**src/rtl/vga_timing_receiver.sv**
```systemverilog
// VGA timing receiver: measures HS/VS/BLANK_N timing against an expected mode,
// locks after consecutive matching frames and emits a qualified pixel stream.
module vga_timing_receiver #(
  parameter int H_ACTIVE    = 640,
  parameter int H_TOTAL     = 800,
  parameter int H_SYNC      = 96,
  parameter int V_ACTIVE    = 480,
  parameter int V_TOTAL     = 525,
  parameter int V_SYNC      = 2,
  parameter int LOCK_FRAMES = 2,
  parameter int CW          = 12
) (
  input  logic          clk,
  input  logic          rst,
  input  logic          vga_hs,
  input  logic          vga_vs,
  input  logic          vga_blank_n,
  input  logic [23:0]   vga_rgb,
  output logic          pix_valid,
  output logic [23:0]   pix_rgb,
  output logic [CW-1:0] pix_x,
  output logic [CW-1:0] pix_y,
  output logic          pix_sof,
  output logic          pix_eol,
  output logic          locked,
  output logic [CW-1:0] meas_h_total,
  output logic [CW-1:0] meas_h_sync,
  output logic [CW-1:0] meas_h_active,
  output logic [CW-1:0] meas_v_total,
  output logic [CW-1:0] meas_v_sync,
  output logic [CW-1:0] meas_v_active,
  output logic [7:0]    err_cnt
);

  typedef enum logic [1:0] {ST_SEARCH, ST_MEASURE, ST_LOCKED} state_e;

  localparam logic [CW-1:0] H_TOTAL_C  = CW'(H_TOTAL);
  localparam logic [CW-1:0] H_SYNC_C   = CW'(H_SYNC);
  localparam logic [CW-1:0] H_ACTIVE_C = CW'(H_ACTIVE);
  localparam logic [CW-1:0] V_TOTAL_C  = CW'(V_TOTAL);
  localparam logic [CW-1:0] V_SYNC_C   = CW'(V_SYNC);
  localparam logic [CW-1:0] V_ACTIVE_C = CW'(V_ACTIVE);
  localparam logic [CW-1:0] EOL_X      = CW'(H_ACTIVE - 1);
  localparam logic [CW-1:0] TO_LIM     = CW'(2 * H_TOTAL - 1);
  localparam logic [7:0]    LOCK_N     = 8'(LOCK_FRAMES);

  function automatic logic [CW-1:0] sat_inc(input logic [CW-1:0] v, input logic en);
    return (en && v != '1) ? v + 1'b1 : v;
  endfunction

  // Input sample stage and one-cycle-delayed copies for edge detection
  logic hs_q, vs_q, blank_q, hs_dq, vs_dq, blank_dq;
  logic [23:0] rgb_q;

  state_e        state_q, state_d;
  logic [7:0]    good_q, good_d, err_q, err_d;
  logic          locked_q, locked_d, frame_bad_q, frame_bad_d, lact_q, lact_d;
  logic [CW-1:0] hcnt_q, hcnt_d, hlow_q, hlow_d, hact_q, hact_d;
  logic [CW-1:0] vlines_q, vlines_d, vsl_q, vsl_d, vact_q, vact_d;
  logic [CW-1:0] xcnt_q, xcnt_d, ycnt_q, ycnt_d;
  logic [CW-1:0] mh_tot_q, mh_tot_d, mh_sync_q, mh_sync_d, mh_act_q, mh_act_d;
  logic [CW-1:0] mv_tot_q, mv_tot_d, mv_sync_q, mv_sync_d, mv_act_q, mv_act_d;
  logic          pv_q, pv_d, sof_q, sof_d, eol_q, eol_d;
  logic [CW-1:0] px_q, px_d, py_q, py_d;
  logic [23:0]   prgb_q, prgb_d;

  logic          hs_fall, vs_fall, blank_fall, timeout, h_line_bad, v_ok, frame_ok;
  logic [CW-1:0] h_tot_new, v_tot_new, v_act_new;

  assign hs_fall    = hs_dq & ~hs_q;
  assign vs_fall    = vs_dq & ~vs_q;
  assign blank_fall = blank_dq & ~blank_q;
  assign timeout    = ~hs_fall && (hcnt_q >= TO_LIM);

  // Values completed by this cycle's edges; a coincident HS fall lands in the
  // vertical counts before the VS fall consumes them.
  assign h_tot_new  = sat_inc(hcnt_q, 1'b1);
  assign v_tot_new  = sat_inc(vlines_q, hs_fall);
  assign v_act_new  = sat_inc(vact_q, hs_fall & lact_q);
  assign h_line_bad = hs_fall && (h_tot_new != H_TOTAL_C || hlow_q != H_SYNC_C ||
                                  (lact_q && hact_q != H_ACTIVE_C));
  assign v_ok       = (v_tot_new == V_TOTAL_C) && (vsl_q == V_SYNC_C) &&
                      (v_act_new == V_ACTIVE_C);
  assign frame_ok   = ~frame_bad_q & ~h_line_bad;

  always_comb begin
    // NOTE: every always_comb target gets a default first so no latch is inferred.
    hcnt_d      = hs_fall ? '0 : sat_inc(hcnt_q, 1'b1);
    hlow_d      = hs_fall ? CW'(1) : sat_inc(hlow_q, ~hs_q);
    hact_d      = hs_fall ? CW'(blank_q) : sat_inc(hact_q, blank_q);
    lact_d      = hs_fall ? blank_q : (lact_q | blank_q);
    mh_tot_d    = hs_fall ? h_tot_new : mh_tot_q;
    mh_sync_d   = hs_fall ? hlow_q : mh_sync_q;
    mh_act_d    = hs_fall ? hact_q : mh_act_q;

    vlines_d    = vs_fall ? '0 : v_tot_new;
    vsl_d       = vs_fall ? CW'(hs_fall) : sat_inc(vsl_q, hs_fall & ~vs_q);
    vact_d      = vs_fall ? '0 : v_act_new;
    mv_tot_d    = vs_fall ? v_tot_new : mv_tot_q;
    mv_sync_d   = vs_fall ? vsl_q : mv_sync_q;
    mv_act_d    = vs_fall ? v_act_new : mv_act_q;
    frame_bad_d = vs_fall ? 1'b0 : (frame_bad_q | h_line_bad);

    xcnt_d      = hs_fall ? CW'(blank_q) : sat_inc(xcnt_q, blank_q);
    ycnt_d      = vs_fall ? '0 : sat_inc(ycnt_q, blank_fall);
    px_d        = hs_fall ? '0 : xcnt_q;
    py_d        = vs_fall ? '0 : ycnt_q;
    pv_d        = locked_q & blank_q;
    sof_d       = pv_d && px_d == '0 && py_d == '0;
    eol_d       = pv_d && px_d == EOL_X;
    prgb_d      = rgb_q;

    state_d     = state_q;
    good_d      = good_q;
    locked_d    = locked_q;
    err_d       = err_q;
    if (timeout) begin
      state_d  = ST_SEARCH;
      locked_d = 1'b0;
      if (state_q == ST_LOCKED && err_q != 8'hFF) err_d = err_q + 8'd1;
    end else begin
      unique case (state_q)
        ST_SEARCH: if (vs_fall) begin
          state_d = ST_MEASURE;
          good_d  = '0;
        end
        ST_MEASURE: if (vs_fall) begin
          if (frame_ok && v_ok) begin
            good_d = good_q + 8'd1;
            if (good_q + 8'd1 >= LOCK_N) begin
              state_d  = ST_LOCKED;
              locked_d = 1'b1;
            end
          end else begin
            good_d = '0;
          end
        end
        ST_LOCKED: if (h_line_bad || (vs_fall && !v_ok)) begin
          state_d  = ST_MEASURE;
          good_d   = '0;
          locked_d = 1'b0;
          if (err_q != 8'hFF) err_d = err_q + 8'd1;
        end
        default: state_d = ST_SEARCH;
      endcase
    end
  end

  always_ff @(posedge clk) begin
    // NOTE: sequential state uses non-blocking assignments; reset is synchronous.
    if (rst) begin
      {hs_q, vs_q, blank_q, hs_dq, vs_dq, blank_dq} <= '0;
      rgb_q       <= '0;
      state_q     <= ST_SEARCH;
      good_q      <= '0;
      err_q       <= '0;
      locked_q    <= 1'b0;
      frame_bad_q <= 1'b0;
      lact_q      <= 1'b0;
      {hcnt_q, hlow_q, hact_q, vlines_q, vsl_q, vact_q} <= '0;
      {xcnt_q, ycnt_q, px_q, py_q} <= '0;
      {mh_tot_q, mh_sync_q, mh_act_q, mv_tot_q, mv_sync_q, mv_act_q} <= '0;
      {pv_q, sof_q, eol_q} <= '0;
      prgb_q      <= '0;
    end else begin
      hs_q        <= vga_hs;
      vs_q        <= vga_vs;
      blank_q     <= vga_blank_n;
      rgb_q       <= vga_rgb;
      hs_dq       <= hs_q;
      vs_dq       <= vs_q;
      blank_dq    <= blank_q;
      state_q     <= state_d;
      good_q      <= good_d;
      err_q       <= err_d;
      locked_q    <= locked_d;
      frame_bad_q <= frame_bad_d;
      lact_q      <= lact_d;
      hcnt_q      <= hcnt_d;
      hlow_q      <= hlow_d;
      hact_q      <= hact_d;
      vlines_q    <= vlines_d;
      vsl_q       <= vsl_d;
      vact_q      <= vact_d;
      xcnt_q      <= xcnt_d;
      ycnt_q      <= ycnt_d;
      px_q        <= px_d;
      py_q        <= py_d;
      mh_tot_q    <= mh_tot_d;
      mh_sync_q   <= mh_sync_d;
      mh_act_q    <= mh_act_d;
      mv_tot_q    <= mv_tot_d;
      mv_sync_q   <= mv_sync_d;
      mv_act_q    <= mv_act_d;
      pv_q        <= pv_d;
      sof_q       <= sof_d;
      eol_q       <= eol_d;
      prgb_q      <= prgb_d;
    end
  end

  assign pix_valid     = pv_q;
  assign pix_rgb       = prgb_q;
  assign pix_x         = px_q;
  assign pix_y         = py_q;
  assign pix_sof       = sof_q;
  assign pix_eol       = eol_q;
  assign locked        = locked_q;
  assign meas_h_total  = mh_tot_q;
  assign meas_h_sync   = mh_sync_q;
  assign meas_h_active = mh_act_q;
  assign meas_v_total  = mv_tot_q;
  assign meas_v_sync   = mv_sync_q;
  assign meas_v_active = mv_act_q;
  assign err_cnt       = err_q;

endmodule
```
**config.mk**
```make
export PLATFORM = asap7
export DESIGN_NAME = vga_timing_receiver
export DESIGN_NICKNAME = d
export VERILOG_FILES = /design/src/rtl/vga_timing_receiver.sv
export SDC_FILE = /design/constraint.sdc
export NUM_CORES = 1
export LEC_CHECK = 0
export BUFFER_PORTS_ARGS = -buffer_cell BUFx2_ASAP7_75t_R
export CAP_MARGIN = 25
export CORE_AREA = 1 1 15.2 21
export CORNER = TC
export CTS_BUF_LIST = BUFx8_ASAP7_75t_R
export CTS_CLUSTER_DIAMETER = 8
export DETAILED_ROUTE_END_ITERATION = 10
export DIE_AREA = 0 0 16.2 22
export PLACE_DENSITY = 0.82
export SYNTH_ARGS = -nofsm -noshare
export SYNTH_HDL_FRONTEND = slang
export SYNTH_SLANG_ARGS = --single-unit
```
**constraint.sdc**
```tcl
# times in ps, capacitances in fF
create_clock -name clk -period 670 [get_ports clk]
set_clock_uncertainty 15 [all_clocks]
set_input_delay 33.5 -clock clk [delete_from_list [all_inputs] [get_ports clk]]
set_output_delay 33.5 -clock clk [all_outputs]
set_load 10 [all_outputs]
```
**asap7_excerpts/config.mk**
```make
# Some lines of asap7/config.mk
# The design's config.mk overrides what is set with ?=.
export DONT_USE_CELLS          = *x1p*_ASAP7* *xp*_ASAP7*
export DONT_USE_CELLS          += SDF* ICG*
export PLACE_DENSITY ?= 0.60
export MIN_ROUTING_LAYER       ?= M2
export MIN_CLK_ROUTING_LAYER   ?= M4
export MAX_ROUTING_LAYER       ?= M7
```
**asap7_excerpts/tech.lef**
```lef
# Some lines of asap7/lef/asap7_tech_1x_201209.lef
LAYER M1
  TYPE ROUTING ;
  DIRECTION VERTICAL ;
  PITCH 0.036 ;
  WIDTH 0.018 ;
END M1
LAYER M2
  TYPE ROUTING ;
  DIRECTION HORIZONTAL ;
  WIDTH 0.018 ;
  PITCH 0.045 0.036 ;
END M2
LAYER M3
  TYPE ROUTING ;
  DIRECTION VERTICAL ;
  PITCH 0.036 ;
  WIDTH 0.018 ;
END M3
LAYER M4
  TYPE ROUTING ;
  DIRECTION HORIZONTAL ;
  PITCH 0.048 ;
  WIDTH 0.024 ;
END M4
LAYER M5
  TYPE ROUTING ;
  DIRECTION VERTICAL ;
  PITCH 0.048 ;
  WIDTH 0.024 ;
END M5
LAYER M6
  TYPE ROUTING ;
  DIRECTION HORIZONTAL ;
  PITCH 0.064 ;
  WIDTH 0.032 ;
END M6
LAYER M7
  TYPE ROUTING ;
  DIRECTION VERTICAL ;
  PITCH 0.064 ;
  WIDTH 0.032 ;
  TYPE ROUTING ;
  DIRECTION VERTICAL ;
END M7
# Some lines of asap7/lef/asap7sc7p5t_28_R_1x_220121a.lef
SITE asap7sc7p5t
  CLASS CORE ;
  SIZE 0.054 BY 0.270 ;
END asap7sc7p5t
```
**asap7_excerpts/setRC.tcl**
```tcl
# Some lines of asap7/setRC.tcl
# Resistance in kohm and capacitance in fF, per um of wire. Final timing uses extracted values instead.
set_layer_rc -layer M2 -resistance 4.62311E-02 -capacitance 1.84542E-01
set_layer_rc -layer M3 -resistance 3.63251E-02 -capacitance 1.53955E-01
set_layer_rc -layer M4 -resistance 2.03083E-02 -capacitance 1.89434E-01
set_layer_rc -layer M5 -resistance 1.93005E-02 -capacitance 1.71593E-01
set_layer_rc -layer M6 -resistance 1.18619E-02 -capacitance 1.76146E-01
set_layer_rc -layer M7 -resistance 1.25311E-02 -capacitance 1.47030E-01
set_wire_rc -signal -resistance 3.23151E-02 -capacitance 1.73323E-01
set_wire_rc -clock -resistance 5.13971E-02 -capacitance 1.44549E-01
```
**asap7_excerpts/cells.lib**
```liberty
/* Parts of the Liberty data used for synthesis and timing (excerpt, values as in the source). It
   holds, for a selection of cell families, the type with the most instances after synthesis of run
   1. Some cells of the worst setup path after layout of run 1 are included. Some of that path's
   arcs have their delay table, in full. The other tables are samples, cut to their first index
   points. All files have the units and conditions of the first. Other cells, attributes and tables
   are omitted. */
/* asap7/lib/NLDM/asap7sc7p5t_INVBUF_RVT_TT_nldm_220122.lib.gz */
library (asap7sc7p5t_INVBUF_RVT_TT_nldm_211120) {
  delay_model : table_lookup;
  capacitive_load_unit (1,ff);
  leakage_power_unit : "1pW";
  time_unit : "1ps";
  voltage_unit : "1V";
  input_threshold_pct_fall : 50;
  input_threshold_pct_rise : 50;
  nom_temperature : 25;
  nom_voltage : 0.7;
  output_threshold_pct_fall : 50;
  output_threshold_pct_rise : 50;
  slew_lower_threshold_pct_fall : 10;
  slew_lower_threshold_pct_rise : 10;
  slew_upper_threshold_pct_fall : 90;
  slew_upper_threshold_pct_rise : 90;
  operating_conditions (PVT_0P7V_25C) {
    process : 1;
    temperature : 25;
    voltage : 0.7;
  }
  cell (INVx1_ASAP7_75t_R) {
    area : 0.04374;
    leakage_power () {
      value : 51.1588;
    }
    pin (Y) {
      direction : output;
      function : "!A";
    }
    pin (A) {
      direction : input;
      capacitance : 0.619928;
      rise_capacitance : 0.619928;
      fall_capacitance : 0.619647;
    }
  }
}
/* asap7/lib/NLDM/asap7sc7p5t_OA_RVT_TT_nldm_211120.lib.gz */
library (asap7sc7p5t_OA_RVT_TT_nldm_211120) {
  lu_table_template (delay_template_7x7_x1) {
    variable_1 : input_net_transition;
    variable_2 : total_output_net_capacitance;
  }
  cell (OA211x2_ASAP7_75t_R) {
    area : 0.11664;
    pin (Y) {
      direction : output;
      function : "(A1 * B * C) + (A2 * B * C)";
      timing () {
        related_pin : "A2";
        timing_sense : positive_unate;
        timing_type : combinational;
        cell_rise (delay_template_7x7_x1) {
          index_1 ("5, 10, 20, 40, 80, 160, 320");
          index_2 ("1.44, 2.88, 5.76, 11.52, 23.04, 46.08, 92.16");
          values ( \
            "25.6202, 29.7488, 36.6536, 48.8495, 71.9812, 117.597, 208.579", \
            "26.9436, 31.0814, 37.9788, 50.1807, 73.312, 118.939, 209.918", \
            "29.9906, 34.1595, 41.0495, 53.2659, 76.3967, 122.02, 213", \
            "35.6082, 39.7212, 46.6285, 58.8418, 81.9002, 127.527, 218.516", \
            "43.3734, 47.622, 54.6366, 67.0652, 90.2958, 135.911, 226.918", \
            "53.8112, 58.2052, 65.3006, 77.6609, 101.165, 146.851, 237.911", \
            "66.3498, 71.3217, 78.7288, 91.3359, 114.407, 160.049, 251.19" \
          );
        }
      }
    }
    pin (A1) {
      direction : input;
      capacitance : 0.488092;
      rise_capacitance : 0.483123;
      fall_capacitance : 0.488092;
    }
    pin (A2) {
      direction : input;
      capacitance : 0.516908;
      rise_capacitance : 0.516651;
      fall_capacitance : 0.516908;
    }
    pin (B) {
      direction : input;
      capacitance : 0.393812;
      rise_capacitance : 0.393812;
      fall_capacitance : 0.387549;
    }
    pin (C) {
      direction : input;
      capacitance : 0.404454;
      rise_capacitance : 0.404454;
      fall_capacitance : 0.395856;
    }
  }
}
/* asap7/lib/NLDM/asap7sc7p5t_SEQ_RVT_TT_nldm_220123.lib */
library (asap7sc7p5t_SEQ_RVT_TT_nldm_220123) {
  lu_table_template (delay_template_7x7) {
    variable_1 : input_net_transition;
    variable_2 : total_output_net_capacitance;
  }
  power_lut_template (passive_power_template_7x1) {
    variable_1 : input_transition_time;
  }
  cell (DFFHQNx1_ASAP7_75t_R) {
    area : 0.2916;
    leakage_power () {
      value : 229.737;
    }
    pin (QN) {
      direction : output;
      function : "IQN";
      timing () {
        related_pin : "CLK";
        timing_sense : non_unate;
        timing_type : rising_edge;
        cell_fall (delay_template_7x7) {
          index_1 ("5, 10, 20, 40, 80, 160, 320");
          index_2 ("0.72, 1.44, 2.88, 5.76, 11.52, 23.04, 46.08");
          values ( \
            "45.3965, 50.6291, 58.9449, 71.3712, 92.0028, 130.155, 205.035", \
            "47.1353, 52.3665, 60.6831, 73.1098, 93.7363, 131.906, 206.78", \
            "50.4067, 55.6394, 63.9543, 76.3841, 97.0178, 135.181, 210.049", \
            "56.0443, 61.2689, 69.5821, 82.014, 102.663, 140.816, 215.688", \
            "63.7522, 69.0054, 77.3232, 89.7627, 110.403, 148.556, 223.446", \
            "74.2208, 79.4393, 87.7537, 100.194, 120.85, 159.017, 233.905", \
            "88.24, 93.4425, 101.744, 114.199, 134.848, 173.039, 247.907" \
          );
        }
      }
    }
    pin (CLK) {
      direction : input;
      capacitance : 0.474736;
      rise_capacitance : 0.474467;
      fall_capacitance : 0.474736;
      internal_power () {
        when : "(!D * !QN)";
        fall_power (passive_power_template_7x1) {
          index_1 ("5, 10");
          values ( \
            "0.573837, 0.570405" \
          );
        }
      }
    }
    pin (D) {
      direction : input;
      capacitance : 0.558822;
      rise_capacitance : 0.558822;
      fall_capacitance : 0.555706;
    }
    ff (IQN,IQNN) {
      clocked_on : "CLK";
      next_state : "!D";
    }
  }
}
/* asap7/lib/NLDM/asap7sc7p5t_SIMPLE_RVT_TT_nldm_211120.lib.gz */
library (asap7sc7p5t_SIMPLE_RVT_TT_nldm_211120) {
  lu_table_template (delay_template_7x7_x1) {
    variable_1 : input_net_transition;
    variable_2 : total_output_net_capacitance;
  }
  cell (AND2x2_ASAP7_75t_R) {
    area : 0.08748;
    leakage_power () {
      value : 149.786;
    }
    pin (Y) {
      direction : output;
      function : "(A * B)";
    }
    pin (A) {
      direction : input;
      capacitance : 0.483326;
      rise_capacitance : 0.483326;
      fall_capacitance : 0.470103;
    }
    pin (B) {
      direction : input;
      capacitance : 0.526322;
      rise_capacitance : 0.526025;
      fall_capacitance : 0.526322;
    }
  }
  cell (AND3x1_ASAP7_75t_R) {
    area : 0.08748;
    pin (Y) {
      direction : output;
      function : "(A * B * C)";
      timing () {
        related_pin : "B";
        timing_sense : positive_unate;
        timing_type : combinational;
        cell_rise (delay_template_7x7_x1) {
          index_1 ("5, 10, 20, 40, 80, 160, 320");
          index_2 ("0.72, 1.44, 2.88, 5.76, 11.52, 23.04, 46.08");
          values ( \
            "22.9573, 26.7061, 33.1734, 44.982, 67.8443, 113.285, 204.001", \
            "24.1001, 27.8392, 34.2918, 46.1185, 68.9829, 114.424, 205.138", \
            "26.3619, 30.0796, 36.5231, 48.3377, 71.2109, 116.645, 207.375", \
            "30.2558, 34.1009, 40.6426, 52.5282, 75.4107, 120.863, 211.598", \
            "36.0929, 39.9638, 46.6283, 58.6928, 81.8073, 127.282, 218.033", \
            "44.0733, 48.1499, 54.9234, 67.0659, 90.2441, 136.11, 226.82", \
            "55.2132, 59.7234, 66.812, 79.244, 102.313, 148.075, 239.221" \
          );
        }
      }
    }
    pin (A) {
      direction : input;
      capacitance : 0.589755;
      rise_capacitance : 0.589102;
      fall_capacitance : 0.589755;
    }
    pin (B) {
      direction : input;
      capacitance : 0.553015;
      rise_capacitance : 0.553015;
      fall_capacitance : 0.541101;
    }
    pin (C) {
      direction : input;
      capacitance : 0.55229;
      rise_capacitance : 0.55229;
      fall_capacitance : 0.539277;
    }
  }
}
```
The excerpt's cells in the synthesized netlist of run 1
instances and area
  cell type         count  area (sq um)
  DFFHQNx1          270    78.732
  INVx1             189    8.267
  AND2x2            86     7.523
  OA211x2           78     9.098
  AND3x1            43     3.762
  other types (37)  554    57.620
  all cells         1,220  165.002

Cell delays on the worst setup path of the routed design of run 1
Loads are pin plus wire capacitance. Wire resistance can move a delay away from a plain table lookup.

start of the path
  kind = register to register
  clock arrival at the launching flip-flop = 83.7 ps

arcs
  cell type  arc      edges       wire delay to the input (ps)  input slew (ps)  fanout  output load (fF)  cell delay (ps)  arrival at the output (ps)
  DFFHQNx1   CLK->QN  rise->fall  0.0                           16.2             7       4.93              71.4             155.1
  INVx1      A->Y     fall->rise  0.1                           50.3             17      13.30             71.9             227.1
  AND3x1     B->Y     rise->rise  1.1                           128.0            7       5.77              63.3             291.5
  AND5x1     B->Y     rise->rise  1.0                           58.8             1       1.04              49.0             341.6
  XOR2x2     B->Y     rise->rise  0.1                           19.7             4       4.10              32.8             374.5
  AND5x2     A->Y     rise->rise  0.2                           24.6             1       0.61              33.9             408.6
  AND4x1     B->Y     rise->rise  0.0                           13.4             10      10.62             71.3             479.9
  OA211x2    A2->Y    rise->rise  2.9                           104.7            14      12.62             71.2             554.1
  OR3x1      B->Y     rise->rise  3.2                           66.9             2       1.71              30.7             587.9
  AND3x2     B->Y     rise->rise  0.1                           19.3             1       0.67              28.9             616.9

end of the path
  data arrival time = 617.0 ps
  required time = 723.4 ps
  setup slack = 106.4 ps

==> results by group, run 1 <==
Worst setup path
  • R2R depth: 9
  • Critical path, cell by cell: INVx1 > AND3x1 > AND5x1 > XOR2x2 > AND5x2 > AND4x1 > OA211x2 > OR3x1 > AND3x2
  • Crit Path Class: flop to flop
  • Critical path's largest stage delay: 72 ps
  • Nature of the critical path endpoint: flop
  • Worst Path Buf+Inv: 1
  • Worst R2R Start: hs_dq
  • Worst path arrival time: 617 ps
  • Startpoint types: flop
  • Reg-to-reg slack, setup: 106 ps
  • Kind of cell adding the most delay to the critical path: simple AND/OR/NAND/NOR gates
  • Slowest library cell on the worst path: INVx1
  • Reg-to-reg endpoint: err_cnt[6]
  • Crit Path Max Fanout: 17
  • Crit path required time: 723 ps

Timing
  • Minimum clock period: 563.6 ps
  • RSZ-0062 raised after global routing: no
  • Final setup vio count: 0
  • Minimum hold slack: 4.309 ps
  • Max Slew Vio Count: 0
  • Final worst path period share: 0.8411
  • Slew HR: 0.4007
  • Least-Margin Pin Slew: 191.8 ps
  • Setup TNS: 0 ps
  • Fmax: 1774 MHz
  • Hold Vio Cnt, Final: 0

Global route
  • Global-route wire length before repair: 5.092 mm
  • Vias in the first global route: 10,590
  • Total GRT Usage: 0.1066
  • Largest net degree at the start of global routing: 56
  • Congestion Overflow GR: 0

Logic synthesis
  • Top cell type's share of synthesized area: 0.4772
  • Asr flop ratio synth: 0
  • Post-synth top flop: DFFHQNx1
  • Top cells by area, synth: DFFHQNx1, OA211x2, INVx1
  • Simple-Gate Fraction of Synth Area: 0.2464
  • Mapped Nets: 1,249
  • Synthesized area per cell: 0.1352 um^2
  • Post-synthesis compound-gate area fraction: 0.1633
  • Largest area contributor in the netlist: DFFHQNx1
  • Part of the Yosys area used for sequential elements: 0.4772
  • Number of distinct library cells after synthesis: 42
  • Largest family of logic cells by synthesized area: simple AND/OR/NAND/NOR gates
  • Cell count after synthesis: 1,220
  • Synthesis Warnings: 1
  • Adder-cell share of the synthesized area: 0
  • Yosys reg bits: 270
  • Mapped cell area: 165.0 um^2
  • Post-synthesis xor/xnor area fraction: 0.03314

CTS
  • CTS Sinks: 270
  • CTS tree: built
  • CTS H-Tree Depth: 1
  • Post-CTS Setup Inserts: 0
  • Worst skew pair latency: 85 ps
  • Clock Pin Slew Worst Setup and Hold Paths: 16 ps
  • Clock Path Buffers: 3
  • Clock Root Buffer: BUFx8
  • Post-CTS Resized: 0
  • Hold_buf cts: 81
  • Number of CTS-inserted buffers: 29

Min path
  • Hold WC Path Type: primary input to flop
  • HP Start: vga_rgb[23]
  • Worst Hold End: prgb_d[23]
  • Hold path cells: 5

Finish
  • Area of the multi-input gates: 73.06 um^2
  • Share of post-route cells with drive strength above 1: 0.3741
  • Area Growth Syn to Fin: 14.72%
  • FF+latch area: 78.73 um^2
  • Net count, final: 1,467
  • Ant. Diodes: 0
  • Fill cells: 1,361

Routing
  • Routed wl M3: 1.644 mm
  • Vias: 11,190
  • Pre-Repair DR Iteration Count: 5
  • Post-route ant nets: 0
  • Wire length on M2: 1.138 mm
  • Via/cell ratio: 6.996
  • Total Wirelength: 3.169 mm
  • M4 WL: 282 um
  • Starting DRT DRC Count: 340
  • WL/cell: 1.981 um
  • DRC Markers: 0

Power and ir drop
  • Leak: 0.1788 uW
  • Final Power: 926.1 uW
  • PwrDens: 4893 mW/mm^2
  • VDD IR max: 1611 uV

Floorplanning
  • Core region area: 278.9 um^2
  • Ports: 161
  • Die area: 356.4 um^2
  • Initial Util: 0.5917
  • FP Rows: 73
  • Die X: 16.20 um
  • Die H: 22 um

Job
  • Max-Cap Viols: 0

Placement
  • Final RePlAce weighted congestion: 0.5711
  • DP Wirelength: 2.231 mm
  • # port buffers: 160

Status
  • Status: finished clean
registers in the layout, indices dropped and copies added (netlist names), 2 cells and up:
| register | flops |
|---|---|
| hcnt_q | 12 |
| state_q | 2 |
| pix_x | 12 |
| meas_v_total | 12 |
| good_q | 8 |
| meas_v_sync | 12 |
| pix_rgb | 24 |
| ycnt_q | 12 |
| vlines_q | 12 |
| vsl_q | 12 |
| prgb_d | 24 |
| meas_h_active | 12 |
| err_cnt | 8 |
| hact_q | 12 |
| hlow_q | 12 |
| meas_h_sync | 12 |
| pix_y | 12 |
| vact_q | 12 |
| xcnt_q | 12 |
| meas_h_total | 12 |
| meas_v_active | 12 |
cell usage after synthesis (7+ instances only):
master,instances
NOR2x1,84
OR5x1,13
OR2x2,21
OA21x2,22
AND5x1,16
DFFHQNx1,270
OA211x2,78
XNOR2x2,20
BUFx2,57
AND2x2,86
AO21x1,55
AND3x1,43
AOI21x1,18
INVx1,189
AO22x1,7
XOR2x2,13
OR3x1,46
NAND2x1,56
OR4x1,29
OAI21x1,32
AND4x1,18
NOR3x1,7
cells in the final DEF (no fill, tap or decap), types with 2 or more instances in the layout:
cell and n:
DFFHQNx1 270, BUFx2 241, INVx1 198, AND2x2 86, NOR2x1 84, OA211x2 78, NAND2x1 56, AO21x1 55
OR3x1 46, AND3x1 43, BUFx8 35, OAI21x1 32, OR4x1 29, OA21x2 22, OR2x2 21, XNOR2x2 20
AND4x1 18, AOI21x1 18, AND5x1 16, XOR2x2 13, OR5x1 13, BUFx3 8, NOR3x1 7, AO22x1 7
OAI22x1 4, NAND3x1 4, AO32x1 4, OA31x2 3, AOI211x1 3, AO31x2 3, INVx2 2, OR4x2 2
AND5x2 2, OA22x2 2
power by group:
group	internal, uW	switching, uW	leakage, uW
combinational	33.8	56.6	0.110
sequential	491	6.51	0.0597
clock	180	158	0.00874
worst reg2reg max path, stage by stage, from the launching register on:
cell and delay [ps]:
DFFHQNx1 71, INVx1 72, AND3x1 64, AND5x1 50, XOR2x2 33, AND5x2 34, AND4x1 71, OA211x2 74
OR3x1 34, AND3x2 29
metal layers:
layer / vias to the layer above / share of wire / GRT usage
M3: 603 / 0.52 / 0.2358
M5: 0 / 0.033 / 0.02683
M4: 112 / 0.089 / 0.02468
M2: 5979 / 0.36 / 0.2279
M1: 4500 / - / -
M6: 0 / 0 / 0
M7: - / 0 / 0
worst max path at each step:
stage / from / to / slack (ps) / cells past startpoint
after floorplan: vlines_q[2] / err_cnt[5] / 191 / 12
after global placement: hs_dq / err_cnt[6] / 116 / 9
after detailed placement: hs_dq / err_cnt[6] / 113 / 9
after CTS: hs_dq / err_cnt[6] / 113 / 9
after global routing: hs_dq / err_cnt[6] / 99 / 10
final: hs_dq / err_cnt[6] / 106 / 9
logic make-up (layout without fill, tap and decap cells):
group                     count (synthesis)  after routing
and+or+nand+nor                         430            430
DFF                                     270            270
buffers and inverters                   251            485
AOI/OAI and AO/OA                       235            235
xor gates and xnor gates                 34             34
through the flow:
stage	cells	instance area, um^2	util	setup WS, ps
detailed placement	1472	176.7	0.6336	112.9
finish	1600	189.3	0.6788	106.4
CTS	1600	189.3	0.6788	112.6
global placement	1472	176.7	0.6336	116.1
floorplan	1220	165.0	-	190.6
global route	1600	189.3	0.6788	98.61
layout make-up:
class                      count  share of cell area
clock inverter                12            0.003004
timing repair buffer         249             0.09651
inverter                     189             0.04375
tap                          146             0.02249
sequential                   270              0.4159
clock buffer                  35             0.03235
multi-input combinational    699              0.3860
(Power assumes the default switching activity.)
==> inputs of run 2 (changes only) <==
--- a/config.mk
+++ b/config.mk
@@ -7,13 +7,13 @@
 export LEC_CHECK = 0
 export BUFFER_PORTS_ARGS = -buffer_cell BUFx2_ASAP7_75t_R
 export CAP_MARGIN = 25
-export CORE_AREA = 1 1 15.2 21
+export CORE_AREA = 1 1 15.9 22
 export CORNER = TC
 export CTS_BUF_LIST = BUFx8_ASAP7_75t_R
 export CTS_CLUSTER_DIAMETER = 8
 export DETAILED_ROUTE_END_ITERATION = 10
-export DIE_AREA = 0 0 16.2 22
-export PLACE_DENSITY = 0.82
+export DIE_AREA = 0 0 16.9 23
+export PLACE_DENSITY = 0.79
 export SYNTH_ARGS = -nofsm -noshare
 export SYNTH_HDL_FRONTEND = slang
 export SYNTH_SLANG_ARGS = --single-unit
==> constraint.sdc (replaced) <==
# times in ps, capacitances in fF
create_clock -name clk -period 490 [get_ports clk]
set_clock_uncertainty 15 [all_clocks]
set_input_delay 24.5 -clock clk [delete_from_list [all_inputs] [get_ports clk]]
set_output_delay 24.5 -clock clk [all_outputs]
set_load 10 [all_outputs]
==> results by group, run 2 (synthesis gave the netlist of run 1 again) <==
Status
  • Status: finished clean

CTS
  • Number of CTS-inserted buffers: 30 (+3.4%)
  • CTS tree: built
  • Clock Root Buffer: BUFx8
  • Clock Path Buffers: 3 (unchanged)
  • CTS Sinks: 270 (unchanged)
  • Clock Pin Slew Worst Setup and Hold Paths: 16 ps (about the same)
  • Worst skew pair latency: 86 ps (about the same)
  • CTS H-Tree Depth: 1 (unchanged)

Worst setup path
  • Startpoint types: flop
  • Crit Path Class: flop to flop
  • Nature of the critical path endpoint: flop
  • Crit Path Max Fanout: 14 (-3)
  • Worst path arrival time: 531 ps (-86 ps)
  • Crit path required time: 546 ps (-177 ps)

Routing
  • WL/cell: 2.019 um (+1.9%)
  • Starting DRT DRC Count: 255 (-25%)
  • Total Wirelength: 3.355 mm (+5.9%)
  • Post-route ant nets: 0 (unchanged)
  • Vias: 11,490 (+2.6%)
  • DRC Markers: 0 (unchanged)
  • Via/cell ratio: 6.913 (-1.2%)
  • Pre-Repair DR Iteration Count: 4 (-1)

Global route
  • Largest net degree at the start of global routing: 73 (+30%)
  • Total GRT Usage: 0.1020 (-0.004518)
  • Congestion Overflow GR: 0 (unchanged)
  • Global-route wire length before repair: 5.261 mm (+3.3%)
  • Vias in the first global route: 10,900 (+2.9%)

Finish
  • Share of post-route cells with drive strength above 1: 0.3966 (+0.02241)
  • Net count, final: 1,518 (+3.5%)
  • Commonest cells after routing, fill and taps aside: BUFx2, DFFHQNx1, INVx1, AND2x2, NOR2x1
  • Most common cell after layout, fill and taps aside: BUFx2
  • Ant. Diodes: 0 (unchanged)
  • Post-route insts no fill: 1,662 (+3.9%)
  • Area Growth Syn to Fin: 17.73%

Placement
  • Pre-CTS WS: 14.44 ps (-98.46 ps)
  • # port buffers: 160 (unchanged)
  • DP Wirelength: 2.329 mm (+4.4%)
  • Final RePlAce weighted congestion: 0.5498 (-3.7%)
  • Placed cells: 1,500 (+1.9%)

Floorplanning
  • FP Rows: 77 (+5.5%)
  • Ports: 161 (unchanged)
  • Initial Util: 0.5345 (-0.05726)
  • Die X: 16.90 um (+4.3%)
  • Die area: 388.7 um^2 (+9.1%)
  • Core region area: 308.7 um^2 (+11%)
  • Die H: 23 um (+4.5%)

Timing
  • Fmax: 2106 MHz (+19%)
  • RSZ-0062 raised after global routing: no
  • Minimum hold slack: 7.262 ps (+2.953 ps)
  • Least-Margin Pin Slew: 166.8 ps (-24.97 ps)
  • Slew HR: 0.4788 (+0.07803)
  • Max Slew Vio Count: 0 (unchanged)
  • Setup TNS: 0 ps (unchanged)
  • Hold Vio Cnt, Final: 0 (unchanged)
  • Final worst path period share: 0.9689 (+0.1277)
  • Minimum clock period: 474.8 ps (-88.81 ps)
  • Final setup vio count: 0 (unchanged)
  • Final WS setup: 15.24 ps (-91.19 ps)

Power and ir drop
  • Final Power: 1285 uW (+39%)
  • PwrDens: 6618 mW/mm^2 (+35%)
  • VDD IR max: 3007 uV (+87%)
  • Sw Ratio: 0.2438 (+0.005128)
  • Sequential share of power: 0.529 (-0.009)
  • Combinational power share: 0.102 (+0.004)
  • Leak: 0.1854 uW (+3.7%)
  • Clk network pwr share: 0.369 (+0.005)
  • P_sw: 313.4 uW (+42%)
  • Int Power: 971.9 uW (+38%)

Job
  • Max-Cap Viols: 0 (unchanged)

Min path
  • Hold WC Path Type: primary input to flop
[run 2: power groups by stage]
| stage | logic [uW] | registers, uW | clock network (uW) |
|---|---|---|---|
| final | 131 | 680 | 475 |
| after global routing | 136 | 680 | 500 |
| after CTS | 131 | 680 | 479 |
| after detailed placement | 116 | 701 | 0 |
| after global placement | 115 | 700 | 0 |
| after floorplan | 97.3 | 700 | 0 |
[run 2: critical path, stage by stage, from the launching register on]
cell	delay, ps
DFFHQNx1	60
OR4x2	51
OR4x1	52
OR3x2	47
XNOR2x1	17
AND5x1	43
AND4x1	52
OA211x2	63
OR3x1	31
AND3x2	29
[run 2: per-layer routing]
layer	wire length, um	GRT usage
M5	102	0.02393
M7	0	0
M4	297	0.02211
M2	1159	0.2083
M3	1796	0.2361
M6	0	0
[run 2: timing repair]
action | in CTS | in global routing
hold buffers | 111 | 0
endpoints found under the hold margin | 40 | 0
setup buffers | 0 | 0
gates resized for setup | 0 | 0
[run 2: final cells by class]
type	instances	area, um^2
fillers	1502	114.5
clock buffers	35	6.124
clock inverters	16	1.123
multi-input cells	699	73.06
flip-flops and latches	270	78.73
repair buffers	299	22.44
inverters	189	8.281
well taps	154	4.491
[run 2: path summary, 6_finish.rpt]
kind | start | endpoint | slack, ps | depth (start not counted)
setup / recovery | vlines_q[4] | err_cnt[6] | 15 | 9
setup reg to reg | vlines_q[4] | err_cnt[6] | 15 | 9
hold reg to reg | prgb_d[20] | pix_rgb[20] | 31 | 1
hold / removal | rst | hs_dq | 7 | 5
[run 2: through the flow]
stage | util | area, um^2
floorplan | - | 165.0
global placement | 0.5795 | 178.9
detailed placement | 0.5795 | 178.9
CTS | 0.6292 | 194.2
global route | 0.6292 | 194.2
finish | 0.6292 | 194.2
==> inputs of run 3 (changes only) <==
--- a/config.mk
+++ b/config.mk
@@ -7,12 +7,12 @@
 export LEC_CHECK = 0
 export BUFFER_PORTS_ARGS = -buffer_cell BUFx2_ASAP7_75t_R
 export CAP_MARGIN = 25
-export CORE_AREA = 1 1 15.9 22
+export CORE_AREA = 2.5 2.5 17.4 23.5
 export CORNER = TC
 export CTS_BUF_LIST = BUFx8_ASAP7_75t_R
 export CTS_CLUSTER_DIAMETER = 8
 export DETAILED_ROUTE_END_ITERATION = 10
-export DIE_AREA = 0 0 16.9 23
+export DIE_AREA = 0 0 19.9 26
 export PLACE_DENSITY = 0.79
 export SYNTH_ARGS = -nofsm -noshare
 export SYNTH_HDL_FRONTEND = slang
==> results by group, run 3 (synthesis gave the netlist of run 1 again) <==
Routing
  • WL/cell: 2.173 um (+7.6%)
  • Starting DRT DRC Count: 214 (-16%)
  • Pre-Repair DR Iteration Count: 4 (unchanged)
  • Via/cell ratio: 6.858 (-0.80%)
  • Post-route ant nets: 0 (unchanged)
  • Total Wirelength: 3.616 mm (+7.8%)
  • DRC Markers: 0 (unchanged)
  • Vias: 11,410 (-0.68%)

Floorplanning
  • Ports: 161 (unchanged)
  • Die X: 19.90 um (+18%)
  • Core region area: 308.7 um^2 (unchanged)
  • Die H: 26 um (+13%)
  • Initial Util: 0.5345 (unchanged)
  • FP Rows: 77 (unchanged)
  • Die area: 517.4 um^2 (+33%)

Finish
  • Ant. Diodes: 0 (unchanged)
  • Net count, final: 1,524 (+0.40%)
  • Commonest cells after routing, fill and taps aside: BUFx2, DFFHQNx1, INVx1, AND2x2, NOR2x1
  • Share of post-route cells with drive strength above 1: 0.3987 (+0.002124)
  • Post-route insts no fill: 1,664 (+0.12%)
  • Area Growth Syn to Fin: 17.50%
  • Most common cell after layout, fill and taps aside: BUFx2

Timing
  • Final WS setup: 10.37 ps (-4.875 ps)
  • Slew HR: 0.4864 (+0.007591)
  • Minimum hold slack: 11.04 ps (+3.777 ps)
  • Fmax: 2085 MHz (-1.0%)
  • RSZ-0062 raised after global routing: no
  • Hold Vio Cnt, Final: 0 (unchanged)
  • Minimum clock period: 479.6 ps (+4.875 ps)
  • Final worst path period share: 0.9788 (+0.009949)
  • Final setup vio count: 0 (unchanged)
  • Least-Margin Pin Slew: 164.4 ps (-2.429 ps)
  • Max Slew Vio Count: 0 (unchanged)
  • Setup TNS: 0 ps (unchanged)

Placement
  • Placed cells: 1,505 (+0.33%)
  • Pre-CTS WS: 12.77 ps (-1.673 ps)
  • Final RePlAce weighted congestion: 0.5401 (-1.8%)
  • DP Wirelength: 2.579 mm (+11%)
  • # port buffers: 160 (unchanged)

CTS
  • Clock Pin Slew Worst Setup and Hold Paths: 17 ps (about the same)
  • Number of CTS-inserted buffers: 29 (-3.3%)
  • CTS H-Tree Depth: 1 (unchanged)
  • Post-CTS Resized: 0 (unchanged)
  • CTS Sinks: 270 (unchanged)
  • Clock Path Buffers: 3 (unchanged)
  • Clock Root Buffer: BUFx8
  • Worst skew pair latency: 85 ps (about the same)
  • CTS tree: built

Worst setup path
  • Worst path arrival time: 535 ps (+4 ps)
  • Crit path required time: 546 ps (about the same)
  • Crit Path Max Fanout: 9 (-5)
  • Nature of the critical path endpoint: flop
  • Reg-to-reg slack, setup: 10 ps (-5 ps)
  • Crit Path Class: flop to flop
  • Startpoint types: flop
  • Worst R2R Start: vact_q[0]
  • CP startpoint: vact_q[0]

Global route
  • Global-route wire length before repair: 5.583 mm (+6.1%)
  • Congestion Overflow GR: 0 (unchanged)
  • Total GRT Usage: 0.08223 (-0.01981)
  • Vias in the first global route: 10,810 (-0.87%)
  • Largest net degree at the start of global routing: 47 (-36%)

Power and ir drop
  • PwrDens: 6527 mW/mm^2 (-1.4%)
  • Leak: 0.1855 uW (about the same)
  • VDD IR max: 2216 uV (-26%)

Status
  • Status: finished clean

Min path
  • HP Start: vga_rgb[15]
  • Hold WC Path Type: primary input to flop

Job
  • Max-Cap Viols: 0 (unchanged)
-- run 3: changes by cell type in the layout (fill, tap and decap cells not counted) --
cell          delta
BUFx2            +1
BUFx3            +9
BUFx6f           -3
BUFx8            -2
CKINVDCx6p67     -1
INVx1            -2
INVx2            -1
INVx3            +2
INVx4            -1
-- run 3: report_power, final --
group / total, uW / internal [uW] / switching (uW)
clock: 454 / 233 / 220
sequential: 680 / 672 / 7.87
combinational: 132 / 50.8 / 81.0
-- run 3: layer usage --
metal / routed length [um] / vias to the layer above / global-route usage / share of wire
M3: 1852 / 594 / 0.1800 / 0.51
M1: - / 4613 / - / -
M2: 1261 / 6091 / 0.1668 / 0.35
M6: 0 / 0 / 0 / 0
M5: 108 / 0 / 0.02003 / 0.030
M4: 392 / 113 / 0.02984 / 0.11
M7: 0 / - / 0 / 0
-- run 3: stage by stage --
stage	instance area, um^2	utilization	total power, uW
after global placement	179.2	0.5804	816.9
final	193.9	0.6280	1265
after CTS	193.8	0.6277	1269
after floorplan	165.0	-	796.9
after detailed placement	179.2	0.5804	818.0
after global routing	193.9	0.6280	1297
-- run 3: worst paths after layout --
path | endpoint | depth (start not counted)
setup / recovery | good_q[2] | 10
hold / removal | prgb_d[15] | 6
setup reg to reg | good_q[2] | 10
hold reg to reg | pix_rgb[19] | 1
-- run 3: area by class of cell --
class                           count  area, um^2
Multi-Input combinational cell    699       73.06
Inverter                          189       8.281
Fill cell                        1565       114.8
Sequential cell                   270       78.73
Clock inverter                     13      0.6853
Clock buffer                       33       5.774
Timing Repair Buffer              306       22.86
Tap cell                          154       4.491
-- run 3: worst max-delay path, cell delays in order, from the launching register on --
cell and delay, ps:
DFFHQNx1 64, OR4x1 57, OR4x2 59, AOI21x1 24, OR2x2 25, AND5x1 39
AND4x1 38, BUFx3 33, AND5x2 52, AND4x1 35, OA21x2 21
-- run 3: timing repair --
action | in CTS | in global routing
hold buffers | 112 | 0
endpoints found under the setup margin | 0 | 2
setup buffers | 0 | 1
endpoints found under the hold margin | 37 | 0
